==> src/rtl/core_iaddr_trans_tlb.sv <==
// rtl/core_iaddr_trans_tlb.sv - fetch address translation: DA, two DMW windows, refilling micro-TLB
package core_iaddr_trans_pkg;
  typedef struct packed {
    logic adef;
    logic tlbr;
    logic pif;
    logic ppi;
    logic ipe;
  } fetch_excp_t;

  typedef struct packed {
    logic [2:0] vseg;
    logic [2:0] pseg;
    logic [1:0] mat;
    logic       plv3;
    logic       plv0;
  } dmw_t;

  typedef struct packed {
    logic       da;
    logic [1:0] datf;
    logic [1:0] plv;
    dmw_t       dmw0;
    dmw_t       dmw1;
    logic [9:0] asid;
  } csr_t;

  typedef struct packed {
    logic        found;
    logic        v;
    logic [1:0]  plv;
    logic [1:0]  mat;
    logic [19:0] ppn;
    logic        ps21;
  } tlb_s_resp_t;
endpackage

module core_iaddr_trans_tlb
  import core_iaddr_trans_pkg::*;
#(
  parameter bit ENABLE_TLB   = 1'b1,
  parameter int UTLB_ENTRIES = 4,
  parameter int RESP_LATENCY = 1
) (
  input  logic        clk,
  input  logic        rst_n,
  input  logic        valid_i,
  input  logic [31:0] vaddr_i,
  input  logic        f_stall_i,
  output logic        ready_o,
  output logic [31:0] paddr_o,
  output logic        uncached_o,
  output fetch_excp_t fetch_excp_o,
  input  csr_t        csr_i,
  input  logic        flush_i,
  output logic [19:0] tlb_req_vppn_o,
  output logic        tlb_req_valid_o,
  input  logic        tlb_req_ready_i,
  input  tlb_s_resp_t tlb_resp_i
);
  localparam int PTR_W = $clog2(UTLB_ENTRIES);
  localparam logic [1:0] LAT = 2'(RESP_LATENCY);

  typedef enum logic [1:0] {S_IDLE, S_REQ, S_WAIT, S_FAULT} state_e;

  typedef struct packed {
    logic [19:0] tag;
    logic [9:0]  asid;
    logic        v;
    logic [1:0]  plv;
    logic [1:0]  mat;
    logic [19:0] ppn;
    logic        ps21;
  } utlb_entry_t;

  state_e                  state_q, state_d;
  logic [19:0]             req_vppn_q, req_vppn_d;
  logic [19:0]             fault_vppn_q, fault_vppn_d;
  logic [1:0]              wait_cnt_q, wait_cnt_d;
  logic [PTR_W-1:0]        ptr_q, ptr_d;
  logic [UTLB_ENTRIES-1:0] valid_q;
  utlb_entry_t             ent_q [UTLB_ENTRIES];
  logic [31:0]             paddr_q;
  logic                    uncached_q;
  fetch_excp_t             excp_q;

  logic             hit;
  logic [PTR_W-1:0] hit_idx;
  logic             dmw0_hit, dmw1_hit;
  logic             miss, fault_sel, ready;
  logic [31:0]      t_paddr;
  logic [1:0]       t_mat;
  fetch_excp_t      t_excp;
  logic             fill_en;
  utlb_entry_t      new_ent;

  // Fully-associative lookup; refill only follows a miss, so at most one entry can match.
  always_comb begin
    hit     = 1'b0;
    hit_idx = '0;
    for (int i = 0; i < UTLB_ENTRIES; i++) begin
      if (!hit && valid_q[i] && (ent_q[i].asid == csr_i.asid) &&
          (ent_q[i].ps21 ? (ent_q[i].tag[19:9] == vaddr_i[31:21])
                         : (ent_q[i].tag == vaddr_i[31:12]))) begin
        hit     = 1'b1;
        hit_idx = PTR_W'(i);
      end
    end
  end

  assign dmw0_hit = ((csr_i.dmw0.plv0 && csr_i.plv == 2'd0) || (csr_i.dmw0.plv3 && csr_i.plv == 2'd3)) &&
                    (csr_i.dmw0.vseg == vaddr_i[31:29]);
  assign dmw1_hit = ((csr_i.dmw1.plv0 && csr_i.plv == 2'd0) || (csr_i.dmw1.plv3 && csr_i.plv == 2'd3)) &&
                    (csr_i.dmw1.vseg == vaddr_i[31:29]);

  always_comb begin
    t_paddr   = vaddr_i;
    t_mat     = 2'd0;
    t_excp    = '0;
    miss      = 1'b0;
    fault_sel = 1'b0;
    if (csr_i.da) begin
      t_mat = csr_i.datf;
    end else if (dmw0_hit) begin
      t_paddr = {csr_i.dmw0.pseg, vaddr_i[28:0]};
      t_mat   = csr_i.dmw0.mat;
    end else if (dmw1_hit) begin
      t_paddr = {csr_i.dmw1.pseg, vaddr_i[28:0]};
      t_mat   = csr_i.dmw1.mat;
    end else if (!ENABLE_TLB) begin
      t_excp.adef = 1'b1;
    end else if (hit) begin
      t_paddr    = ent_q[hit_idx].ps21 ? {ent_q[hit_idx].ppn[19:9], vaddr_i[20:0]}
                                       : {ent_q[hit_idx].ppn, vaddr_i[11:0]};
      t_mat      = ent_q[hit_idx].mat;
      t_excp.pif = !ent_q[hit_idx].v;
      t_excp.ppi = ent_q[hit_idx].v && (csr_i.plv > ent_q[hit_idx].plv);
    end else if (state_q == S_FAULT && vaddr_i[31:12] == fault_vppn_q) begin
      fault_sel   = 1'b1;
      t_excp.tlbr = 1'b1;
    end else begin
      miss = (vaddr_i[1:0] == 2'b00);
    end
    // A misaligned fetch completes at once with adef, masking any translation fault.
    if (vaddr_i[1:0] != 2'b00) begin
      t_excp      = '0;
      t_excp.adef = 1'b1;
    end
  end

  assign ready = !(valid_i && miss);

  always_comb begin
    state_d      = state_q;
    req_vppn_d   = req_vppn_q;
    fault_vppn_d = fault_vppn_q;
    wait_cnt_d   = wait_cnt_q;
    ptr_d        = ptr_q;
    fill_en      = 1'b0;
    unique case (state_q)
      S_IDLE: begin
        if (valid_i && miss) begin
          state_d    = S_REQ;
          req_vppn_d = vaddr_i[31:12];
        end
      end
      S_REQ: begin
        if (tlb_req_ready_i) begin
          state_d    = S_WAIT;
          wait_cnt_d = 2'd1;
        end
      end
      S_WAIT: begin
        if (wait_cnt_q == LAT) begin
          if (tlb_resp_i.found) begin
            fill_en = 1'b1;
            ptr_d   = ptr_q + PTR_W'(1);
            state_d = S_IDLE;
          end else begin
            fault_vppn_d = req_vppn_q;
            state_d      = S_FAULT;
          end
        end else begin
          wait_cnt_d = wait_cnt_q + 2'd1;
        end
      end
      S_FAULT: begin
        if (valid_i && fault_sel && !f_stall_i) begin
          state_d = S_IDLE;
        end else if (valid_i && miss) begin
          state_d = S_IDLE;
        end
      end
      default: state_d = S_IDLE;
    endcase
    if (flush_i) begin
      state_d = S_IDLE;
      fill_en = 1'b0;
      ptr_d   = ptr_q;
    end
  end

  assign new_ent = '{tag: req_vppn_q, asid: csr_i.asid, v: tlb_resp_i.v, plv: tlb_resp_i.plv,
                     mat: tlb_resp_i.mat, ppn: tlb_resp_i.ppn, ps21: tlb_resp_i.ps21};

  always_ff @(posedge clk or negedge rst_n) begin
    if (!rst_n) begin
      state_q      <= S_IDLE;
      req_vppn_q   <= '0;
      fault_vppn_q <= '0;
      wait_cnt_q   <= '0;
      ptr_q        <= '0;
      valid_q      <= '0;
      for (int i = 0; i < UTLB_ENTRIES; i++) ent_q[i] <= '0;
      paddr_q      <= '0;
      uncached_q   <= 1'b0;
      excp_q       <= '0;
    end else begin
      state_q      <= state_d;
      req_vppn_q   <= req_vppn_d;
      fault_vppn_q <= fault_vppn_d;
      wait_cnt_q   <= wait_cnt_d;
      ptr_q        <= ptr_d;
      if (flush_i) begin
        valid_q <= '0;
      end else if (fill_en) begin
        valid_q[ptr_q] <= 1'b1;
        ent_q[ptr_q]   <= new_ent;
      end
      if (ready && !f_stall_i) begin
        paddr_q    <= t_paddr;
        uncached_q <= (t_mat != 2'd1);
        excp_q     <= t_excp;
      end
    end
  end

  assign ready_o         = ready;
  assign paddr_o         = paddr_q;
  assign uncached_o      = uncached_q;
  assign fetch_excp_o    = excp_q;
  assign tlb_req_valid_o = (state_q == S_REQ);
  assign tlb_req_vppn_o  = req_vppn_q;
endmodule

==> config.mk <==
export PLATFORM = ihp-sg13g2
export DESIGN_NAME = core_iaddr_trans_tlb
export DESIGN_NICKNAME = d
export VERILOG_FILES = /design/src/rtl/core_iaddr_trans_tlb.sv
export SDC_FILE = /design/constraint.sdc
export NUM_CORES = 1
export LEC_CHECK = 0
export BUFFER_PORTS_ARGS = -buffer_cell sg13g2_buf_1
export CORE_UTILIZATION = 59
export DETAILED_ROUTE_END_ITERATION = 10
export PLACE_DENSITY = 0.82
export SYNTH_ARGS = -nofsm -noshare
export SYNTH_HDL_FRONTEND = slang
export SYNTH_SLANG_ARGS = --single-unit
==> constraint.sdc <==
create_clock -name clk -period 2.3 [get_ports clk]
set_clock_uncertainty 0.05 [all_clocks]
set_input_delay 0.115 -clock clk [delete_from_list [all_inputs] [get_ports clk]]
set_output_delay 0.115 -clock clk [all_outputs]
set_load 0.005 [all_outputs]
==> results of run 1 <==
-- power by group --
part	switching [W]	internal [W]
logic	0.000780	0.00106
registers	0.000571	0.00880
clock network	0.00152	0.00281
-- Yosys cell counts (all sizes together) (14+ instances only) --
cell,instances
buf,108
dfrbpq,311
inv,19
mux2,315
mux4,17
nand2,23
nand2b,20
nand3,14
nand4,24
nor2,19
nor4,42
o21ai,22
xnor2,37
xor2,111
-- worst min-delay path, stage by stage --
cell	delay [ps]
buf_1	80
a21oi_1	90
o21ai_1	50
-- metrics by stage --
stage          cell area [sq um]  setup slack [ps]  cells
6_report                   32030             81.27   1503
5_1_grt                    32030             5.205   1503
4_1_cts                    31970             68.97   1499
3_5_place_dp               29380            -7.039   1415
3_3_place_gp               29380             19.78   1415
2_1_floorplan              27800             410.6   1175
-- state kept, by name, indices dropped and copies added, names as in the netlist --
name and count:
fetch_excp_o 4, fault_vppn_q 20, ptr_q 2, state_q 2
wait_cnt_q 2, uncached_o 1, ent_q 224, tlb_req_vppn_o 20
valid_q 4, paddr_o 32
-- path summary, 6_finish.rpt --
kind / start / depth (start not counted) / end
max in group asynchronous: rst_n / 4 / ent_q[190]$_DFFE_PN0P_
min in group asynchronous: rst_n / 1 / ent_q[57]$_DFFE_PN0P_
setup reg to reg: ent_q[34]$_DFFE_PN0P_ / 12 / fetch_excp_o[1]$_DFFE_PN0P_
hold / removal: csr_i[31] / 3 / fetch_excp_o[1]$_DFFE_PN0P_
setup / recovery: ent_q[34]$_DFFE_PN0P_ / 12 / fetch_excp_o[1]$_DFFE_PN0P_
hold reg to reg: fetch_excp_o[3]$_DFFE_PN0P_ / 2 / fetch_excp_o[3]$_DFFE_PN0P_
-- cells in the final DEF, fill, tap and decap left out, types with 3 or more instances in the layout --
cell,count
dfrbpq_1,311
nor3_1,10
a221oi_1,10
nand3b_1,12
buf_16,40
xor2_1,111
nor4_1,38
xnor2_1,37
dlygate4sd3_1,36
nand4_1,24
buf_4,9
nor2b_1,8
nand2_1,23
or2_1,8
nor4_2,4
o21ai_1,22
mux4_1,17
buf_1,300
a22oi_1,8
buf_8,27
mux2_1,315
inv_1,20
nor2_1,18
nand3_1,14
and4_1,5
nand2b_1,20
a21oi_1,7
and2_1,10
and3_1,3
buf_2,23
a21o_1,4
-- cells by family (layout without fill, tap and decap cells) --
logic type | count (synthesis) | count (layout) | share of synthesized area (%)
muxes | 332 | 332 | 22.89
and+or+nand+nor | 205 | 205 | 7.376
other | 1 | 1 | 0.02611
DFF | 311 | 311 | 54.81
xor gates and xnor gates | 148 | 148 | 7.729
buffers and inverters | 127 | 455 | 5.202
AOI/OAI and AO/OA | 51 | 51 | 1.964
-- repair_timing --
item,4_1_cts,5_1_grt
gates resized for setup,0,3
setup buffers,0,2
hold buffers,34,2
setup endpoints to repair,0,54
hold endpoints to repair,86,3
-- layer usage --
metal	part of all wire [%]	wire (um)
Metal5	0.069	39
Metal3	44	25130
Metal4	3.5	1997
Metal2	52	29610
-- cell type report --
type	count	area, sq um	area share (%)
tie cells	1	7.258	0.02266
multi-input cells	736	11120	34.73
flip-flops and latches	311	15240	47.56
clock buffers	49	2027	6.327
repair buffers	386	3529	11.02
inverters	19	103.4	0.3229
clock inverters	1	5.443	0.01699
==> impl_metrics.py, run 1 <==
metrics = {
    "status": {
        "status": "finished clean",
    },
    "critical_path": {
        "critPathSlowestCell": "or4_1",
        "cp_top_family": "simple AND/OR/NAND/NOR gates",
        "crit_arrival_ps": 2340,
        "critPathMaxFanout": 5,
        "path_cells": "xnor2_1 > and4_1 > nand4_1 > or4_1 > a221oi_1 > buf_1 > buf_1 > nand3b_1 > nand4_1 > a22oi_1 > a21oi_1 > o21ai_1",
        "ff2ff_setup_slack_ps": 80,
        "crit_path_max_incr_delay_ps": 240,
        "start_kind": "register",
        "critPathKind": "register to register",
        "endpoint_kind": "register",
        "critPathBufInv": 2,
        "required_ps": 2420,
    },
    "sta": {
        "finalSetupTns_ps": 0,
        "worstMarginPinSlew_ps": 359.3,
        "holdWs_ps": 25.86,
        "drv_fanout": 0,
        "rsz0062_at_grt": "false",
        "max_freq_ghz": 0.4507,
        "setup_viol": 0,
        "period_share_pct": 96.47,
        "slew_headroom_pct": 85.67,
        "final_hold_viol_count": 0,
        "slew_viol_final": 0,
        "layout_min_cycle_time_ps": 2219,
    },
    "detailed_routing": {
        "wire_per_inst_um": 37.78,
        "vias_per_cell": 6.885,
        "vias": 10348,
        "drc": 0,
        "drtIter0Drc": 631,
        "wirelength_mm": 56.78,
        "first_pass_iters": 5,
        "postRouteAntennaNets": 0,
    },
    "cts": {
        "numClockSinks": 311,
        "htree_num_levels": 3,
        "clock_latency_ps": 310,
        "cts_tree": "built",
        "cts.root.buffer_cell": "buf_8",
        "clk_pin_slew_ps": 20,
        "cts_max_path_buffers": 3,
        "numCtsBuffers": 48,
    },
    "hold_path": {
        "hp-class": "input pin to register",
    },
    "layout": {
        "n_antenna_cell": 0,
        "drive_gt1_share_pct": 7.119,
        "n_fill_cell": 1918,
        "syn_to_final_growth_pct": 15.23,
        "nNetsFinal": 1603,
        "final_util_pct": 68.67,
    },
    "global_routing": {
        "metal3_usage_pct": 18.33,
        "grt_use_metal4_pct": 0.3731,
        "grt_pass1_vias": 10996,
        "grt_overflow": 0,
        "antenna_found_initial": 0,
        "grt_pass1_wl_mm": 85.81,
        "metal2_usage_pct": 28.85,
        "top_usage_layer": "Metal2",
        "grt_max_degree": 9,
        "grt_use_total_pct": 11.61,
    },
    "power_and_ir_drop": {
        "power_density_mw_per_mm2": 485.4,
        "irDropWorstVdd_mv": 4.992,
        "p_total_w": 0.01555,
        "p_leak_nw": 1175,
    },
    "logic_synthesis": {
        "synth.ff_latch_count": 311,
        "postSynthCellCount": 1175,
        "syn_avg_cell_area_sq_um": 23.66,
        "ys.flop_type": "dfrbpq_1",
        "synth_area_leader_cell": "dfrbpq_1",
        "ys_warn_count": 1,
        "synth_cell_types": 35,
        "syn_nets": 1275,
        "seq_area_frac_synth_pct": 54.81,
        "synth_top_area_share_pct": 54.81,
        "synthTopCellsByArea": "dfrbpq_1, mux2_1, xor2_1, mux4_1, xnor2_1",
        "syn_area_sq_mm": 0.02780,
    },
    "floorplanning": {
        "taps": 0,
        "start_util_pct": 59.59,
        "rows": 57,
        "die_x_um": 252.1,
        "io_pins": 160,
        "dieArea_sq_mm": 0.06353,
        "core_sq_mm": 0.04664,
        "die_height_um": 252.1,
    },
    "placed_design": {
        "io_buffers": 158,
        "hpwlAfterDp_mm": 44.17,
        "gp_congestion": 0.5408,
    },
    "run": {
        "maxCapViolations": 0,
    },
}
Note: power is estimated with default switching activity, not from simulation.
==> inputs of run 2 (changes only) <==
MAX_ROUTING_LAYER = Metal4   (was not set)
==> impl_metrics.py, run 2 (synthesis results as in run 1) <==
metrics = {
    "sta": {
        "setup_ws_ps": 109.2,
        "rsz0062_at_grt": "false",
        "slew_headroom_pct": 86.38,
        "final_hold_viol_count": 0,
        "holdWs_ps": 21.70,
        "period_share_pct": 95.25,
        "drv_fanout": 0,
        "setup_viol": 0,
        "worstMarginPinSlew_ps": 341.4,
        "layout_min_cycle_time_ps": 2191,
        "slew_viol_final": 0,
        "max_freq_ghz": 0.4565,
    },
    "power_and_ir_drop": {
        "p_int_w": 0.01267,
        "irDropWorstVdd_mv": 4.991,
        "power_switching_w": 0.002876,
        "swShare_pct": 18.50,
        "p_leak_nw": 1175,
        "p_seq_share_pct": 60.3,
        "power_density_mw_per_mm2": 485.6,
        "combPwrFrac_pct": 11.8,
        "p_total_w": 0.01555,
        "power_frac_clock_pct": 27.9,
    },
    "detailed_routing": {
        "wirelength_mm": 56.68,
        "drtIter0Drc": 669,
        "wire_per_inst_um": 37.73,
        "postRouteAntennaNets": 0,
        "vias_per_cell": 6.874,
        "vias": 10324,
        "drc": 0,
        "first_pass_iters": 4,
    },
    "layout": {
        "drive_gt1_share_pct": 7.124,
        "final_util_pct": 68.64,
        "stdcell_area_sq_mm": 0.03202,
        "syn_to_final_growth_pct": 15.18,
        "regArea_sq_mm": 0.01524,
        "largest_register": "ent_q",
        "nNetsFinal": 1602,
        "multi_input_area_sq_mm": 0.01112,
        "final_cell_mix": "mux2_1, dfrbpq_1, buf_1",
        "n_antenna_cell": 0,
        "n_fill_cell": 1921,
        "final_common_cell": "mux2_1",
        "largest_reg_flops": 224,
    },
    "floorplanning": {
        "taps": 0,
        "die_x_um": 252.1,
        "rows": 57,
        "start_util_pct": 59.59,
        "io_pins": 160,
        "dieArea_sq_mm": 0.06353,
        "die_height_um": 252.1,
        "core_sq_mm": 0.04664,
    },
    "critical_path": {
        "critPathKind": "register to register",
        "reg2reg_depth": 12,
        "endpoint_kind": "register",
        "required_ps": 2420,
        "crit_arrival_ps": 2310,
        "critPathMaxFanout": 5,
        "start_kind": "register",
    },
    "cts": {
        "numClockSinks": 311,
        "htree_num_levels": 3,
        "clock_latency_ps": 310,
        "numCtsBuffers": 48,
        "clk_pin_slew_ps": 20,
        "cts.root.buffer_cell": "buf_8",
        "cts_max_path_buffers": 3,
        "cts_tree": "built",
    },
    "placed_design": {
        "gp_congestion": 0.6743,
        "placed_area_sq_mm": 0.02938,
        "io_buffers": 158,
        "pre_cts_ws_ps": -7.039,
        "hpwlAfterDp_mm": 44.17,
    },
    "hold_path": {
        "hp-class": "input pin to register",
        "hold_path_depth": 2,
    },
    "run": {
        "maxCapViolations": 0,
    },
    "global_routing": {
        "antenna_found_initial": 0,
        "grt_max_degree": 9,
        "grt_use_total_pct": 16.05,
        "grt_pass1_vias": 11052,
        "grt_overflow": 0,
        "grt_pass1_wl_mm": 85.91,
    },
    "status": {
        "status": "finished clean",
    },
}
[run 2: cell count changes in the layout (fill, tap and decap cells not counted), sizes merged]
| cell | change |
|---|---|
| dlygate4sd3 | -1 |
[run 2: path summary, 6_finish.rpt]
path	from	slack, ps	to
worst max-delay path	ent_q[34]$_DFFE_PN0P_	110	fetch_excp_o[1]$_DFFE_PN0P_
worst min-delay path	tlb_resp_i[20]	20	ent_q[20]$_DFFE_PN0P_
worst max register to register	ent_q[34]$_DFFE_PN0P_	110	fetch_excp_o[1]$_DFFE_PN0P_
worst min register to register	ptr_q[0]$_DFFE_PN0P_	250	ptr_q[0]$_DFFE_PN0P_
max in group asynchronous	rst_n	1340	ent_q[190]$_DFFE_PN0P_
min in group asynchronous	rst_n	110	ent_q[57]$_DFFE_PN0P_
[run 2: power by group through the flow]
| stage | clock network (W) | logic [W] | registers, W |
|---|---|---|---|
| final | 0.00433 | 0.00184 | 0.00938 |
| after global routing | 0.00452 | 0.00197 | 0.00947 |
| after CTS | 0.00433 | 0.00182 | 0.00938 |
| after detailed placement | 0 | 0.00177 | 0.00942 |
| after global placement | 0 | 0.00172 | 0.00940 |
| after floorplan | 0 | 0.00135 | 0.00914 |
[run 2: routing by layer]
| metal | track usage, % | vias to the layer above | routed length, um | share of wire, % |
|---|---|---|---|---|
| Metal5 | - | - | 0 | 0 |
| Metal4 | 0.4613 | 0 | 2141 | 3.8 |
| Metal3 | 18.30 | 308 | 25080 | 44 |
| Metal2 | 28.74 | 4933 | 29460 | 52 |
| Metal1 | - | 5083 | - | - |
[run 2: final cells by class]
cell class,instances,area share [%]
clock buffer,49,6.330
sequential,311,47.59
inverter,19,0.3230
tie,1,0.02267
clock inverter,1,0.01700
timing repair buffer,385,10.97
multi-input combinational,736,34.75
[run 2: critical path, stage by stage, from the launching register on]
cell	delay [ps]
dfrbpq_1	190
xnor2_1	190
and4_1	220
nand4_1	160
or4_1	240
a221oi_1	130
buf_1	180
buf_1	160
nand3b_1	100
nand4_1	180
a22oi_1	130
a21oi_1	50
o21ai_1	80
[run 2: stage by stage]
| step | setup TNS, ps | std cells |
|---|---|---|
| final | 0 | 1502 |
| after global routing | 0 | 1502 |
| after CTS | 0 | 1499 |
| after detailed placement | -8.281 | 1415 |
| after global placement | 0 | 1415 |
| after floorplan | 0 | 1175 |
[run 2: timing repair]
item / in CTS / in global routing
endpoints found under the setup margin: 0 / 53
resized for setup: 0 / 3
hold buffers: 34 / 1
setup buffers: 0 / 2
endpoints found under the hold margin: 86 / 2
